$ cat config.mk
export PLATFORM = asap7
export DESIGN_NAME = vending_ctrl_flat
export DESIGN_NICKNAME = d
export VERILOG_FILES = /design/src/rtl/vending_if.sv /design/src/rtl/vending_ctrl.sv /design/src/flat_wrapper.sv
export SDC_FILE = /design/constraint.sdc
export NUM_CORES = 1
export LEC_CHECK = 0
export BUFFER_PORTS_ARGS = -buffer_cell BUFx4_ASAP7_75t_R
export CAP_MARGIN = 20
export CORE_UTILIZATION = 30
export CORNER = WC
export DETAILED_ROUTE_END_ITERATION = 12
export PLACE_DENSITY_LB_ADDON = 0.05
export SLEW_MARGIN = 5
export SYNTH_ARGS = -nofsm -noshare
export SYNTH_HDL_FRONTEND = slang
export SYNTH_SLANG_ARGS = --single-unit
$ cat constraint.sdc
# times in ps, capacitances in fF
create_clock -name clk -period 880 [get_ports clk]
set_input_delay 0 -clock clk [delete_from_list [all_inputs] [get_ports clk]]
set_output_delay 0 -clock clk [all_outputs]
set_load 5 [all_outputs]
$ cat src/rtl/vending_if.sv
// Coin/refund handshake between a coin mechanism (master) and the vending controller (slave).
interface vending_if #(
    parameter int unsigned CREDIT_W = 8
) ();
    logic                nickel;
    logic                dime;
    logic                quarter;
    logic                cancel;
    logic                dispense;
    logic                return5;
    logic                return10;
    logic                coin_reject;
    logic                busy;
    logic [CREDIT_W-1:0] credit;

    modport master (
        output nickel, dime, quarter, cancel,
        input  dispense, return5, return10, coin_reject, busy, credit
    );

    modport slave (
        input  nickel, dime, quarter, cancel,
        output dispense, return5, return10, coin_reject, busy, credit
    );
endinterface

$ cat src/rtl/vending_ctrl.sv
// Coin-operated vending controller: accumulates credit, vends at PRICE, then pays change
// or refunds serially with greedy 10-cent coins followed by at most one 5-cent coin.
module vending_ctrl #(
    parameter int unsigned PRICE    = 25,
    parameter int unsigned CREDIT_W = 8
) (
    input  logic     clk,
    input  logic     reset,
    vending_if.slave bus
);

    typedef enum logic [1:0] {
        StCollect,
        StVend,
        StChange
    } state_e;

    localparam logic [CREDIT_W:0]   PriceW = (CREDIT_W + 1)'(PRICE);
    localparam logic [CREDIT_W-1:0] Five   = CREDIT_W'(5);
    localparam logic [CREDIT_W-1:0] Ten    = CREDIT_W'(10);

    state_e              state_q, state_d;
    logic [CREDIT_W-1:0] credit_q, credit_d;
    logic                reject_q, reject_d;
    logic                dispense_q, return5_q, return10_q, busy_q;

    logic [CREDIT_W:0]   coin_v;
    logic [CREDIT_W:0]   sum;
    logic [CREDIT_W:0]   diff;
    logic [1:0]          n_coins;
    logic                any_coin;

    // Coin arbitration: nickel beats dime beats quarter; the losers are rejected.
    always_comb begin
        n_coins  = {1'b0, bus.nickel} + {1'b0, bus.dime} + {1'b0, bus.quarter};
        any_coin = bus.nickel | bus.dime | bus.quarter;
        coin_v   = '0;
        if (bus.nickel) begin
            coin_v = (CREDIT_W + 1)'(5);
        end else if (bus.dime) begin
            coin_v = (CREDIT_W + 1)'(10);
        end else if (bus.quarter) begin
            coin_v = (CREDIT_W + 1)'(25);
        end
        sum  = {1'b0, credit_q} + coin_v;
        diff = sum - PriceW;
    end

    // Next-state and credit update.
    always_comb begin
        state_d  = state_q;
        credit_d = credit_q;
        reject_d = 1'b0;
        unique case (state_q)
            StCollect: begin
                reject_d = (n_coins > 2'd1);
                if (bus.cancel) begin
                    credit_d = sum[CREDIT_W-1:0];
                    if (sum != '0) begin
                        state_d = StChange;
                    end
                end else if (sum >= PriceW) begin
                    credit_d = diff[CREDIT_W-1:0];
                    state_d  = StVend;
                end else begin
                    credit_d = sum[CREDIT_W-1:0];
                end
            end
            StVend: begin
                reject_d = any_coin;
                state_d  = (credit_q != '0) ? StChange : StCollect;
            end
            StChange: begin
                reject_d = any_coin;
                if (credit_q >= Ten) begin
                    credit_d = credit_q - Ten;
                end else if (credit_q >= Five) begin
                    credit_d = credit_q - Five;
                end else begin
                    credit_d = '0;
                end
                state_d = (credit_d == '0) ? StCollect : StChange;
            end
            default: begin
                state_d  = StCollect;
                credit_d = '0;
            end
        endcase
    end

    // State, credit and registered Moore outputs decoded from the next state.
    always_ff @(posedge clk) begin
        if (reset) begin
            state_q    <= StCollect;
            credit_q   <= '0;
            reject_q   <= 1'b0;
            dispense_q <= 1'b0;
            return5_q  <= 1'b0;
            return10_q <= 1'b0;
            busy_q     <= 1'b0;
        end else begin
            state_q    <= state_d;
            credit_q   <= credit_d;
            reject_q   <= reject_d;
            dispense_q <= (state_d == StVend);
            return10_q <= (state_d == StChange) && (credit_d >= Ten);
            return5_q  <= (state_d == StChange) && (credit_d < Ten);
            busy_q     <= (state_d != StCollect);
        end
    end

    assign bus.dispense    = dispense_q;
    assign bus.return5     = return5_q;
    assign bus.return10    = return10_q;
    assign bus.coin_reject = reject_q;
    assign bus.busy        = busy_q;
    assign bus.credit      = credit_q;

endmodule

$ cat src/flat_wrapper.sv
// flat-port wrapper written by rule: the top's interface ports become plain ports
module vending_ctrl_flat 
#(
    parameter int unsigned PRICE    = 25,
    parameter int unsigned CREDIT_W = 8
)
  (clk, reset, bus_nickel, bus_dime, bus_quarter, bus_cancel, bus_dispense, bus_return5, bus_return10, bus_coin_reject, bus_busy, bus_credit);
  vending_if #(.CREDIT_W(CREDIT_W)) bus_i ();
  input  logic clk;
  input  logic reset;
  input wire logic [$bits(bus_i.nickel)-1:0] bus_nickel;
  input wire logic [$bits(bus_i.dime)-1:0] bus_dime;
  input wire logic [$bits(bus_i.quarter)-1:0] bus_quarter;
  input wire logic [$bits(bus_i.cancel)-1:0] bus_cancel;
  output wire logic [$bits(bus_i.dispense)-1:0] bus_dispense;
  output wire logic [$bits(bus_i.return5)-1:0] bus_return5;
  output wire logic [$bits(bus_i.return10)-1:0] bus_return10;
  output wire logic [$bits(bus_i.coin_reject)-1:0] bus_coin_reject;
  output wire logic [$bits(bus_i.busy)-1:0] bus_busy;
  output wire logic [$bits(bus_i.credit)-1:0] bus_credit;
  assign bus_i.nickel = bus_nickel;
  assign bus_i.dime = bus_dime;
  assign bus_i.quarter = bus_quarter;
  assign bus_i.cancel = bus_cancel;
  assign bus_dispense = bus_i.dispense;
  assign bus_return5 = bus_i.return5;
  assign bus_return10 = bus_i.return10;
  assign bus_coin_reject = bus_i.coin_reject;
  assign bus_busy = bus_i.busy;
  assign bus_credit = bus_i.credit;
  vending_ctrl #(.PRICE(PRICE), .CREDIT_W(CREDIT_W)) u_core (.clk(clk), .reset(reset), .bus(bus_i));
endmodule
==> results by stage, run 1 <==
Timing:
- The peak clock frequency supported by timing is 1410 MHz.
- The post-layout worst setup margin is 172 ps.
- Setup violations remaining at the end of the flow were counted as 0.
- The final critical path takes up 80.4% of the cycle.
- The total negative slack is 0 ps.
- Headroom to the max-slew limit came out at 32.3%.
- Setup repair after global routing left no endpoint under its margin.
- The transition time at the pin with the least slew margin is 217 ps.
- The final worst clock skew is 4.99 ps.
- The final count of hold timing violations was 0.
- The final critical delay including setup and external delays is 708 ps.
- The final max-slew violation count was 0.

Clock network:
- Clock-pin slew was measured on the worst setup and hold paths at 41 ps.
- Post-CTS repair changed the size of 0 cells.
- In this run the number of H-tree levels came out at 1.
- The number of buffers inserted for hold repair after clock tree synthesis is 2.
- Clock latency on the worst-skew pair, taken at its later pin, is 63 ps.
- For this design, the sink count on the clock tree is 14.
- The buffer depth of the longest clock path is 2.
- The clock tree from TritonCTS is built.
- The clock tree root driver cell is BUFx2_ASAP7_75t_R.
- In this run, CTS created clock tree buffers numbering 3.
- The number of buffers inserted by post-CTS setup repair is 0.

Route:
- The detailed-routing iteration count for the pre-antenna-repair pass is 4.
- For this block, the initial DRC count from the detailed router was 28.
- The routed length on M4 is 21 um.
- The sum of routed wire segments on M2 is 214 um.
- The count of unresolved DRC violations after routing is 0.
- Using the TritonRoute via totals, the vias-per-cell ratio works out to 6.51.
- The count of vias placed by the detailed router is 1837.
- The number of nets with antenna violations after routing is 0.
- The wire length on M3 is 274 um.
- The final routed wirelength across all metal layers is 527 um.
- The average routed wire per standard cell is 1.87 um.

Final layout:
- The number of antenna repair diodes is 0.
- The count of cells in the finished layout, fillers not included, comes to 282.
- The area of the multi-input gates is 17.5 um2.
- For this run, the post-layout net count is 226.
- The number of filler cells placed in the layout is 416.
- The share of final-layout standard cells stronger than drive strength 1 is 38.5%.
- Cells fill 35.1% of the core in the end.
- The relative area change from synthesis to final layout is 12.8%.
- The area of all sequential standard cells is 4.08 um2.

Synthesis:
- Among all flip-flop cells after synthesis, the most frequent one is DFFHQNx1_ASAP7_75t_R.
- The fraction of the mapped netlist area in simple logic gates is 31.2%.
- The share of the synthesized area in the top cell type is 17.2%.
- Of the total synthesized cell area, the portion taken by full adders, half adders and majority gates is 1.96%.
- DFFHQNx1_ASAP7_75t_R takes more of the synthesized area than any other cell.
- The fraction of registers with async set/reset is 0%.
- The mapped netlist covers 23.8 um2.
- The sequential cell area fraction in the yosys report is 17.2%.
- The number of different library cells used by synthesis comes to 38.
- Ranked by total cell area, the synthesized netlist is headed by DFFHQNx1_ASAP7_75t_R (17%), AND2x2_ASAP7_75t_R (6.3%), XNOR2x2_ASAP7_75t_R (5.4%), NAND2x1_ASAP7_75t_R (4.4%), NOR2x1_ASAP7_75t_R (4.4%).
- A synthesized cell averages 0.116 um2.
- The most repeated cell in the gate-level netlist after synthesis is INVx1_ASAP7_75t_R.
- The compound-gate portion of the synthesized area is 31.3%.
- After technology mapping, the gate count stands at 206.
- The largest family of logic cells by synthesized area is compound AO/OA/AOI/OAI gates.
- For this run, the number of Yosys warnings is 1.
- The post-synthesis share of cell area spent on xor and xnor gates is 8.88%.
- The net count of the mapped netlist is 213.
- Counting instances in the post-synthesis netlist gives the leading cell types as INVx1_ASAP7_75t_R (20), AND2x2_ASAP7_75t_R (17), DFFHQNx1_ASAP7_75t_R (14), NAND2x1_ASAP7_75t_R (12), NOR2x1_ASAP7_75t_R (12).
- The synthesis-stage register bit count is 14.

Global routing:
- The first global-routing pass estimated 842 um of wire.
- The via count of the first global-routing pass came to 1742.
- The total overflow left after global routing is 0.
- The global routing usage summed across all routing layers is 5.45%.
- Entering global routing, the biggest net connects 13 pins.

Power:
- The power density of the placed cells is 5970 nW/um2.
- The analysis attributes to cell leakage a power of 329 nW.
- IR analysis of the VDD net gives a maximum drop of 1250 uV.

Critical path:
- The critical path endpoint is u_core.bus.return10.
- The cell type group with the largest total delay on the critical path is simple AND/OR/NAND/NOR gates.
- The critical path runs through a total of 9 cells.
- The worst flop-to-flop path startpoint is u_core.bus.credit[0].
- The highest net fanout along the worst path is 7.
- The depth of the most critical reg-to-reg path is 9.
- Walking the worst path, the cells encountered are INVx1 -> NAND2x1 -> FAx1 -> NOR3x1 -> OR3x1 -> AO21x1 -> OA211x2 -> AOI22x1 -> OA21x2.
- The endpoint identified for the worst register-to-register timing path is u_core.bus.return10.
- On the worst path, the slowest cell contributes a delay of 159 ps.
- The arrival time at the worst endpoint is 757 ps.
- The setup slack on the worst flop-to-flop path is 172 ps.
- In this run the worst setup path begins at u_core.bus.credit[0].
- The total buffers and inverters traversed by the critical path is 1.
- The slowest stage of the critical path belongs to the cell FAx1_ASAP7_75t_R.
- STA puts the critical path data required time at 929 ps.
- The worst setup path category is reg -> reg.
- STA classifies the critical path endpoint as a flip-flop.
- The type of origin of the critical path is a flip-flop.

Placement:
- The number of placed instances with taps included is 276.
- The final estimated routing congestion in global placement is 0.502.
- Detailed placement ended at an HPWL of 433 um.
- At the placement stage, the worst setup path has a slack of 166 ps.
- The number of buffers inserted by port buffering is 18.

Hold path:
- The path category of the worst min-delay check is in -> reg.

Die:
- The full die area is 119 um2.
- The horizontal extent of the die is 10.9 um.
- After floorplanning, the core was divided into 32 placement rows.
- For this design the top-level I/O count stands at 19.
- The initial cell density of the core is 31.1%.
- The core area is 76.5 um2.
- The floorplan die height is 10.9 um.

Run status:
- The flow ran to the end, and the final reports show no timing, DRC or antenna violations.

Flow run:
- Across the run, the number of max-cap violations was 0.
-- per-layer routing --
| layer | GRT usage [%] | vias up | share of wire [%] |
|---|---|---|---|
| M7 | 0 | - | 0 |
| M6 | 0 | 0 | 0 |
| M5 | 1.53 | 0 | 3.0 |
| M4 | 1.00 | 17 | 4.0 |
| M3 | 11.5 | 71 | 52 |
| M2 | 12.2 | 1002 | 41 |
| M1 | - | 747 | - |
-- cell type report --
class	instances	area share [%]
inverter	24	4.18
timing repair buffer	20	7.39
tap	64	6.95
clock buffer	4	1.25
multi-input combinational	156	65.0
sequential	14	15.2
-- cells in the final DEF, fill, tap and decap left out, types with 7 or more instances in the layout --
cell type,count
NAND2x1_ASAP7_75t_R,12
INVx1_ASAP7_75t_R,20
OR3x1_ASAP7_75t_R,9
NOR2x1_ASAP7_75t_R,12
OA211x2_ASAP7_75t_R,8
AO21x1_ASAP7_75t_R,11
BUFx4_ASAP7_75t_R,18
OR4x1_ASAP7_75t_R,7
AND3x1_ASAP7_75t_R,11
AND2x2_ASAP7_75t_R,17
OA21x2_ASAP7_75t_R,10
DFFHQNx1_ASAP7_75t_R,14
XNOR2x2_ASAP7_75t_R,8
-- stage by stage --
step | area [um2] | hold slack [ps] | total power [mW]
2_1_floorplan | 23.8 | -8.68 | 0.137
3_3_place_gp | 26.4 | 31.5 | 0.153
3_5_place_dp | 26.4 | 31.7 | 0.152
4_1_cts | 26.8 | 1.12 | 0.161
5_1_grt | 26.8 | 0.737 | 0.167
6_report | 26.8 | 2.08 | 0.160
-- state kept, by name, indices dropped and copies added (netlist names) --
signal	flops
u_core.bus.credit	8
u_core.state_q	2
u_core.bus.busy	1
u_core.bus.coin_reject	1
u_core.bus.return10	1
u_core.bus.return5	1
-- power by group --
group	leakage (nW)	switching (mW)	internal, mW	total [mW]
logic	286	0.0623	0.0557	0.118
clock network	4.71	0.00484	0.00433	0.00917
registers	38.3	0.00930	0.0235	0.0328
-- cells by family after synthesis --
| group | count (synthesis) |
|---|---|
| XOR/XNOR | 13 |
| buffers and inverters | 36 |
| adder cells (fa/ha/maj) | 3 |
| AO/OA/AOI/OAI | 60 |
| AND/OR/NAND/NOR | 80 |
| flip-flops | 14 |
-- worst reg2reg max path: stages, from the launching register on --
cell                  delay (ps)
DFFHQNx1_ASAP7_75t_R         121
INVx1_ASAP7_75t_R             51
NAND2x1_ASAP7_75t_R           38
FAx1_ASAP7_75t_R             160
NOR3x1_ASAP7_75t_R            80
OR3x1_ASAP7_75t_R             75
AO21x1_ASAP7_75t_R            40
OA211x2_ASAP7_75t_R           61
AOI22x1_ASAP7_75t_R           31
OA21x2_ASAP7_75t_R            39
-- worst min path at each step --
stage	from	endpoint	slack, ps	cells after the start
after CTS	bus_cancel	u_core.state_q[0]	1	3
after floorplan	reset	u_core.bus.credit[3]	-9	1
after global routing	bus_cancel	u_core.state_q[0]	0.7	3
after global placement	reset	u_core.bus.credit[3]	32	2
final	bus_cancel	u_core.state_q[0]	2	3
after detailed placement	reset	u_core.bus.credit[3]	32	2
No activity file was read; power rests on OpenSTA's default activity.
==> run 2, diff against run 1 <==
--- a/config.mk
+++ b/config.mk
@@ -5,6 +5,7 @@
 export SDC_FILE = /design/constraint.sdc
 export NUM_CORES = 1
 export LEC_CHECK = 0
+export ABC_AREA = 1
 export BUFFER_PORTS_ARGS = -buffer_cell BUFx4_ASAP7_75t_R
 export CAP_MARGIN = 20
 export CORE_UTILIZATION = 30
==> constraint.sdc (replaced) <==
# times in ps, capacitances in fF
create_clock -name clk -period 730 [get_ports clk]
set_input_delay 0 -clock clk [delete_from_list [all_inputs] [get_ports clk]]
set_output_delay 0 -clock clk [all_outputs]
set_load 5 [all_outputs]
==> run 2 against run 1 <==
Net effect:
- critical path depth is 7 higher
- non-clock buffer count is 5 higher
- wire length is 4.4% higher
- total power is 55% higher
- combinational power is 69% higher
- sequential share of layout area is 1.1 points lower
- clock skew hardly changed
- largest cell class unchanged
- core utilization is 0.55 points higher
- clock power is 24% higher
==> results by stage, run 2 <==
Route:
- The sum of routed wire segments on M2 is 253 um (was 214 um).
- The count of unresolved DRC violations after routing came to 0 (unchanged).
- The final routed wirelength across all metal layers is 550 um (was 527 um).
- The count of vias placed by the detailed router was 1901 (was 1837).
- The number of nets with antenna violations after routing was 0 (unchanged).
- The average routed wire per standard cell was 1.72 um (was 1.87 um).
- The average via count per standard cell came to 5.96 (was 6.51).
- The wire length on M3 is 262 um (was 274 um).
- The violation count after the first detailed-route iteration is 19 (was 28).
- The detailed-routing iteration count for the pre-antenna-repair pass is 2 (was 4).
- The routed length on M4 is 22 um (was 21 um).

Die:
- The boundary pin count is 19 (unchanged).
- The full die area is 125 um2 (was 119 um2).
- The number of rows created at floorplan came to 33 (was 32).
- The core area was 81.3 um2 (was 76.5 um2).
- The floorplan die height is 11.2 um (was 10.9 um).
- The initial cell density of the core was 31.0% (was 31.1%).
- The horizontal extent of the die came to 11.2 um (was 10.9 um).

Synthesis:
- The synthesis-stage register bit count is 14 (unchanged).
- Most frequent cells after synthesis: INVx1_ASAP7_75t_R (38), NOR2x1_ASAP7_75t_R (28), NAND2x1_ASAP7_75t_R (20), AOI21x1_ASAP7_75t_R (19), OAI21x1_ASAP7_75t_R (15) (was INVx1_ASAP7_75t_R (20), AND2x2_ASAP7_75t_R (17), DFFHQNx1_ASAP7_75t_R (14), NAND2x1_ASAP7_75t_R (12), NOR2x1_ASAP7_75t_R (12)).
- The share of the synthesized area in the top cell type is 16.2% (was 17.2%).
- The unique cell type count in the Yosys netlist is 34 (was 38).
- The sequential cell area fraction in the yosys report is 16.2% (was 17.2%).
- The cell count after synthesis was 230 (was 206).
- The most used flip-flop cell after synthesis was DFFHQNx1_ASAP7_75t_R (unchanged).
- The post-synthesis average cell area is 0.110 um2 (was 0.116 um2).
- The number of warning messages in the yosys log is 1 (unchanged).
- The library cell occupying the most area in the post-synthesis netlist is DFFHQNx1_ASAP7_75t_R (unchanged).
- Top cells by area, synth: DFFHQNx1_ASAP7_75t_R (16%), NOR2x1_ASAP7_75t_R (9.7%), AOI21x1_ASAP7_75t_R (8.8%), NAND2x1_ASAP7_75t_R (6.9%), OAI21x1_ASAP7_75t_R (6.9%) (was DFFHQNx1_ASAP7_75t_R (17%), AND2x2_ASAP7_75t_R (6.3%), XNOR2x2_ASAP7_75t_R (5.4%), NAND2x1_ASAP7_75t_R (4.4%), NOR2x1_ASAP7_75t_R (4.4%)).
- The synthesized area came to 25.2 um2 (was 23.8 um2).
- The most repeated cell in the gate-level netlist after synthesis is INVx1_ASAP7_75t_R (unchanged).
- The net count of the mapped netlist is 237 (was 213).
- The fraction of registers with async set/reset is 0% (unchanged).

Flow run:
- The total of max-cap violations is 0 (unchanged).

Critical path:
- Series of cell instances along the critical path: INVx2 -> NAND2x1 -> OA21x2 -> OAI21x1 -> AOI21x1 -> NOR2x2 -> NAND2x1 -> NAND2x2 -> INVx2 -> AOI21x1 -> BUFx2 -> AOI21x1 -> NOR2x1 -> OAI21x1 -> OAI21x1 -> AOI21x1 (was INVx1 -> NAND2x1 -> FAx1 -> NOR3x1 -> OR3x1 -> AO21x1 -> OA211x2 -> AOI22x1 -> OA21x2).
- The endpoint kind of the worst setup timing path is a flip-flop (unchanged).
- The arrival time at the worst endpoint is 724 ps (was 757 ps).
- By instance count, the cell type seen most on the critical path is AOI21x1_ASAP7_75t_R.
- The highest-delay cell along the critical path is DFFHQNx1_ASAP7_75t_R (was FAx1_ASAP7_75t_R).
- The critical path launch point is u_core.bus.credit[2] (was u_core.bus.credit[0]).
- The highest cell delay on the worst timing path was 122 ps (was 159 ps).
- The worst flop-to-flop path startpoint is u_core.bus.credit[2] (was u_core.bus.credit[0]).
- The total buffers and inverters traversed by the critical path was 3 (was 1).
- The cell type group with the largest total delay on the critical path is compound AO/OA/AOI/OAI gates (was simple AND/OR/NAND/NOR gates).
- The worst setup path category is reg -> reg (unchanged).
- The critical path data required time is 777 ps (was 929 ps).
- The highest net fanout along the worst path is 6 (was 7).
- The type of origin of the critical path was a flip-flop (unchanged).

Clock network:
- The buffer depth of the longest clock path is 2 (unchanged).
- The clock latency on the worst-skew pair is 64 ps (was 63 ps).
- The clock transition at the registers of the reported paths came to 43 ps (was 41 ps).
- The clock tree from TritonCTS is built (unchanged).
- The number of CTS-inserted buffers was 3 (unchanged).
- The maximum level of the CTS H-tree is 1 (unchanged).
- The clock tree root driver cell was BUFx2_ASAP7_75t_R (unchanged).
- The number of sinks on the clock net is 14 (unchanged).
- The post-cts repair resize count is 0 (unchanged).

Final layout:
- The total number of nets in the final design was 261 (was 226).
- The number of flip-flops in the largest register is 8 (unchanged).
- Commonest cells after routing, fill and taps aside: INVx1_ASAP7_75t_R (38), NOR2x1_ASAP7_75t_R (28), NAND2x1_ASAP7_75t_R (20), AOI21x1_ASAP7_75t_R (19), BUFx4_ASAP7_75t_R (18) (was INVx1_ASAP7_75t_R (20), BUFx4_ASAP7_75t_R (18), AND2x2_ASAP7_75t_R (17), DFFHQNx1_ASAP7_75t_R (14)).
- The core occupancy in the finished layout came to 35.6% (was 35.1%).
- The number of antenna repair diodes is 0 (unchanged).
- The share of final-layout standard cells stronger than drive strength 1 is 30.0% (was 38.5%).
- The relative area change from synthesis to final layout came to 15.0% (was 12.8%).
- The most frequent standard cell in the layout excluding fill and tap cells is INVx1_ASAP7_75t_R (unchanged).
- The number of filler cells placed in the layout was 446 (was 416).

Timing:
- The peak clock frequency supported by timing is 1480 MHz (was 1410 MHz).
- The final max-slew violation count is 0 (unchanged).
- The transition time at the pin with the least slew margin is 124 ps (was 217 ps).
- The final critical delay including setup and external delays was 677 ps (was 708 ps).
- The tightest slew margin relative to the limit came to 61.2% (was 32.3%).
- The number of endpoints failing setup at the final stage is 0 (unchanged).
- The period utilization came to 92.7% (was 80.4%).
- The final worst clock skew is 5.03 ps (was 4.99 ps).
- The total negative slack is 0 ps (unchanged).
- RSZ-0062 raised after global routing: no (unchanged).
- The final count of hold timing violations is 0 (unchanged).

Placement:
- The final estimated routing congestion in global placement is 0.556 (was 0.502).
- The number of buffers inserted by port buffering is 18 (unchanged).
- The sum of net half-perimeters after detailed placement is 457 um (was 433 um).

Global routing:
- The total grt overflow is 0 (unchanged).
- The global routing usage summed across all routing layers is 5.60% (was 5.45%).
- The maximum number of pins on one net before global-route repair is 10 (was 13).
- The wire length of the first global-routing pass is 878 um (was 842 um).
- The via count of the first global-routing pass is 1765 (was 1742).

Power:
- The maximum ir drop on the vdd rail is 1480 uV (was 1250 uV).
- The power density of the placed cells is 8580 nW/um2 (was 5970 nW/um2).
- The total leakage power came to 336 nW (was 329 nW).

Run status:
- Result of the run: finished, final reports clean (unchanged).

Hold path:
- The path category of the worst min-delay check is in -> reg (unchanged).
- The hold path startpoint is reset (was bus_cancel).
[run 2: cell count changes after synthesis, sizes merged, moves of 5 or more]
cell   change
OA211      -8
XOR2       +5
NAND2     +13
AND2      -10
AOI21     +14
AND3       -5
XNOR2      -8
OR4        -5
OR3        -5
NOR2      +18
OAI21     +11
BUF        -6
NAND3      +5
INV       +24
[run 2: routing by layer]
layer | global-route usage, % | share of wire (%)
M5 | 1.31 | 2.2
M7 | 0 | 0
M4 | 0.844 | 4.0
M2 | 13.7 | 46
M3 | 11.1 | 48
M6 | 0 | 0
[run 2: stage by stage]
| stage | total power, mW | setup slack (ps) | std cells | cell area [um2] | hold slack (ps) |
|---|---|---|---|---|---|
| 4_1_cts | 0.250 | 49.4 | 319 | 29.0 | 14.9 |
| 6_report | 0.248 | 53.1 | 319 | 29.0 | 15.3 |
| 3_5_place_dp | 0.239 | 52.3 | 313 | 28.5 | 44.0 |
| 5_1_grt | 0.261 | 16.2 | 319 | 29.0 | 16.1 |
| 3_3_place_gp | 0.241 | 47.4 | 313 | 28.5 | 43.6 |
| 2_1_floorplan | 0.208 | 30.4 | 230 | 25.2 | 38.7 |
[run 2: kinds of logic after synthesis]
| group | share of synthesized area, % |
|---|---|
| flip-flops | 16.2 |
| adder cells (fa/ha/maj) | 1.85 |
| AND/OR/NAND/NOR | 34.5 |
| buffers and inverters | 13.0 |
| XOR/XNOR | 6.42 |
| AO/OA/AOI/OAI | 28.0 |
[run 2: what timing repair did]
| action | CTS | global route |
|---|---|---|
| setup endpoints to repair | 0 | 0 |
| setup buffers | 0 | 0 |
| endpoints found under the hold margin | 7 | 0 |
| hold buffers | 2 | 0 |
[run 2: path summary, 6_finish.rpt]
check / to / slack, ps / cells past startpoint
worst max-delay path: u_core.bus.return10 / 53 / 16
worst max register to register: u_core.bus.return10 / 53 / 16
worst min-delay path: u_core.bus.credit[0] / 15 / 4
worst min register to register: u_core.bus.credit[1] / 155 / 3
[run 2: cell type report]
class | instances | area, um2 | area share (%)
tap | 66 | 1.92 | 6.64
timing repair buffer | 25 | 2.35 | 8.10
inverter | 48 | 2.43 | 8.40
sequential | 14 | 4.08 | 14.1
multi-input combinational | 162 | 17.8 | 61.6
clock buffer | 4 | 0.335 | 1.16
[run 2: power by group]
group          internal (mW)  total (mW)  switching (mW)
Combinational         0.0814       0.199           0.117
Sequential            0.0303      0.0386         0.00819
Clock                0.00523      0.0114         0.00614
Total                  0.117       0.248           0.131
[run 2: tightest hold or removal path: stages]
cell and delay (ps):
BUFx2_ASAP7_75t_R 19, BUFx4_ASAP7_75t_R 33, INVx1_ASAP7_75t_R 23, OA21x2_ASAP7_75t_R 32
==> run 3, diff against run 2 <==
--- a/config.mk
+++ b/config.mk
@@ -8,6 +8,7 @@
 export ABC_AREA = 1
 export BUFFER_PORTS_ARGS = -buffer_cell BUFx4_ASAP7_75t_R
 export CAP_MARGIN = 20
+export CORE_MARGIN = 2
 export CORE_UTILIZATION = 30
 export CORNER = WC
 export DETAILED_ROUTE_END_ITERATION = 12
==> run 3 against run 2 <==
Net effect:
- clock power hardly changed
- clock-buffer cell count stayed put
- critical path type unchanged
- sequential power is 2% lower
- first-iteration DRC count is 16% higher
- global-route usage is 1.7 points lower
- via count is 3.4% lower
- die area is 39% higher
- setup slack worse by 1.3 ps
==> results by stage, run 3 (synthesis gave the netlist of run 2 again) <==
Critical path:
- The critical path launch point is u_core.bus.credit[0] (was u_core.bus.credit[2]).
- The type of origin of the critical path is a flip-flop (unchanged).
- The arrival time at the worst endpoint came to 721 ps (was 724 ps).
- The highest net fanout along the worst path is 3 (was 6).
- The worst setup path category is reg -> reg (unchanged).
- The capture point of the worst reg-to-reg path is u_core.bus.return10 (unchanged).
- The cell type group with the largest total delay on the critical path was compound AO/OA/AOI/OAI gates (unchanged).
- The setup slack on the worst flop-to-flop path is 52 ps (was 53 ps).
- The worst flop-to-flop path startpoint is u_core.bus.credit[0] (was u_core.bus.credit[2]).
- Series of cell instances along the critical path: AOI21x1 -> INVx3 -> FAx1 -> XNOR2x2 -> NOR3x1 -> INVx1 -> OAI21x1 -> NOR2x1 -> NOR2x1 -> NAND2x1 -> OAI21x1 -> NOR2x1 -> AOI21x1 -> AOI21x1 -> NAND2x2 -> INVx1 -> AOI21x1 (was INVx2 -> NAND2x1 -> OA21x2 -> OAI21x1 -> AOI21x1 -> NOR2x2 -> NAND2x1 -> NAND2x2 -> INVx2 -> AOI21x1 -> BUFx2 -> AOI21x1 -> NOR2x1 -> OAI21x1 -> OAI21x1 -> AOI21x1).
- The endpoint kind of the worst setup timing path is a flip-flop (unchanged).
- The highest-delay cell along the critical path is DFFHQNx1_ASAP7_75t_R (unchanged).
- The highest cell delay on the worst timing path is 94 ps (was 122 ps).
- The critical path data required time was 773 ps (was 777 ps).
- The cell occurring most often along the worst timing path is AOI21x1_ASAP7_75t_R (unchanged).
- The depth of the most critical reg-to-reg path is 17 (was 16).
- The total buffers and inverters traversed by the critical path is 3 (unchanged).

Flow run:
- The total of max-cap violations is 0 (unchanged).

Clock network:
- The number of sinks on the clock net is 14 (unchanged).
- The clock transition at the registers of the reported paths is 40 ps (was 43 ps).
- The maximum level of the CTS H-tree came to 1 (unchanged).
- The clock tree from TritonCTS is built (unchanged).
- The number of CTS-inserted buffers is 3 (unchanged).
- The clock latency on the worst-skew pair is 64 ps (about the same).
- The buffer depth of the longest clock path was 2 (unchanged).
- The clock tree root driver cell was BUFx2_ASAP7_75t_R (unchanged).

Global routing:
- The wire length of the first global-routing pass is 886 um (was 878 um).
- The maximum number of pins on one net before global-route repair is 10 (unchanged).
- The via count of the first global-routing pass is 1789 (was 1765).
- The global routing usage summed across all routing layers is 3.88% (was 5.60%).
- The total grt overflow is 0 (unchanged).

Timing:
- The final count of hold timing violations came to 0 (unchanged).
- The peak clock frequency supported by timing is 1470 MHz (was 1480 MHz).
- The number of endpoints failing setup at the final stage is 0 (unchanged).
- The tightest slew margin relative to the limit came to 59.5% (was 61.2%).
- The final max-slew violation count is 0 (unchanged).
- The period utilization is 92.9% (was 92.7%).
- The transition time at the pin with the least slew margin is 130 ps (was 124 ps).
- The final critical delay including setup and external delays is 678 ps (was 677 ps).
- The total negative slack came to 0 ps (unchanged).
- The final worst clock skew is 5.82 ps (was 5.03 ps).
- RSZ-0062 raised after global routing: no (unchanged).

Final layout:
- The most frequent standard cell in the layout excluding fill and tap cells was INVx1_ASAP7_75t_R (unchanged).
- The total number of nets in the final design came to 262 (was 261).
- The number of antenna repair diodes is 0 (unchanged).
- The number of flip-flops in the largest register is 8 (unchanged).
- The relative area change from synthesis to final layout is 15.3% (was 15.0%).
- The share of final-layout standard cells stronger than drive strength 1 is 30.3% (was 30.0%).
- The post-route cell area was 29.0 um2 (about the same).
- Commonest cells after routing, fill and taps aside: INVx1_ASAP7_75t_R (38), NOR2x1_ASAP7_75t_R (28), NAND2x1_ASAP7_75t_R (20), AOI21x1_ASAP7_75t_R (19), BUFx4_ASAP7_75t_R (18) (unchanged).

Route:
- The average via count per standard cell is 5.74 (was 5.96).
- The sum of routed wire segments on M2 came to 244 um (was 253 um).
- The number of nets with antenna violations after routing is 0 (unchanged).
- The violation count after the first detailed-route iteration is 22 (was 19).
- The wire length on M3 was 265 um (was 262 um).
- The average routed wire per standard cell is 1.71 um (was 1.72 um).
- The count of unresolved DRC violations after routing is 0 (unchanged).
- The count of vias placed by the detailed router is 1836 (was 1901).
- The routed length on M4 is 26 um (was 22 um).
- The detailed-routing iteration count for the pre-antenna-repair pass is 2 (unchanged).
- The final routed wirelength across all metal layers is 547 um (was 550 um).

Die:
- The full die area came to 173 um2 (was 125 um2).
- The floorplan die height is 13.2 um (was 11.2 um).
- The horizontal extent of the die is 13.2 um (was 11.2 um).
- The boundary pin count is 19 (unchanged).
- The initial cell density of the core was 31.2% (was 31.0%).
- The number of rows created at floorplan came to 33 (unchanged).
- The core area is 80.8 um2 (was 81.3 um2).

Hold path:
- The hold path startpoint is reset (unchanged).
- The end of the worst hold path is u_core.bus.credit[0] (unchanged).
- The number of stages on the worst hold path is 4 (unchanged).
- The path category of the worst min-delay check is in -> reg (unchanged).

Power:
- The proportion of power drawn by flip-flops and latches is 15.2% (was 15.5%).
- The combinational power share was 80.2% (was 79.9%).
- The share of total power consumed by net switching is 52.8% (about the same).
- The clock network fraction of total power is 4.5% (was 4.6%).
- The power dissipated by switching net loads was 132 uW (was 131 uW).
- The power density of the placed cells is 8590 nW/um2 (was 8580 nW/um2).
- The maximum ir drop on the vdd rail is 1510 uV (was 1480 uV).
- The total leakage power came to 337 nW (was 336 nW).
- The internal power is 117 uW (about the same).

Placement:
- The placement-stage cell area was 28.4 um2 (was 28.5 um2).
- The sum of net half-perimeters after detailed placement was 476 um (was 457 um).
- The final estimated routing congestion in global placement is 0.554 (was 0.556).
- The number of buffers inserted by port buffering was 18 (unchanged).

Run status:
- Result of the run: finished, final reports clean (unchanged).
run 3: cell types whose count changed in the layout (fill, tap and decap cells not counted), sizes merged:
cell	change
BUF	+1
run 3: worst max path at each step:
stage	end	slack, ps	cells past startpoint
final	u_core.bus.return10	52	17
after global routing	u_core.bus.return10	17	17
after CTS	u_core.bus.return10	13	17
after detailed placement	u_core.bus.return10	20	17
after global placement	u_core.bus.return10	3	17
after floorplan	u_core.bus.return10	30	15
run 3: worst register-to-register path: cells and delay by family (launching register included):
kind	cells	stage delay [ps]
AOI/OAI and AO/OA	6	179
and+or+nand+nor	6	174
DFF	1	94
xor gates and xnor gates	1	83
buffers and inverters	3	76
adders and majority gates	1	53
run 3: what timing repair did:
| action | in CTS | in global routing |
|---|---|---|
| endpoints found under the setup margin | 0 | 1 |
| setup buffers | 0 | 2 |
| hold buffers | 2 | 0 |
| resized for setup | 0 | 0 |
| hold endpoints to repair | 7 | 0 |
run 3: per-layer routing:
layer	global-route usage (%)	part of all wire, %
M2	9.01	45
M3	7.82	48
M4	0.945	4.8
M5	0.875	1.8
M6	0	0
M7	0	0
run 3: final cells by class:
| class | count | area, um2 |
|---|---|---|
| clock buffers | 4 | 0.335 |
| fillers | 437 | 51.8 |
| inverters | 48 | 2.43 |
| multi-input cells | 162 | 17.8 |
| flip-flops and latches | 14 | 4.08 |
| well taps | 66 | 1.92 |
| repair buffers | 26 | 2.42 |
run 3: power groups by stage:
stage | combinational (mW) | sequential, mW | clock [mW]
3_5_place_dp | 0.200 | 0.0394 | 0
4_1_cts | 0.201 | 0.0385 | 0.0113
3_3_place_gp | 0.202 | 0.0395 | 0
5_1_grt | 0.211 | 0.0386 | 0.0121
2_1_floorplan | 0.173 | 0.0353 | 0
6_report | 0.200 | 0.0380 | 0.0112
run 3: per-stage QoR:
stage | total power, mW | instances | hold WS, ps | utilization, % | setup WS (ps)
floorplan | 0.208 | 230 | 38.7 | - | 30.4
global placement | 0.242 | 312 | 43.0 | 35.2 | 2.51
detailed placement | 0.239 | 312 | 42.9 | 35.2 | 19.9
CTS | 0.250 | 318 | 16.1 | 35.8 | 13.1
global route | 0.262 | 320 | 18.5 | 35.9 | 16.7
finish | 0.249 | 320 | 16.4 | 35.9 | 51.7
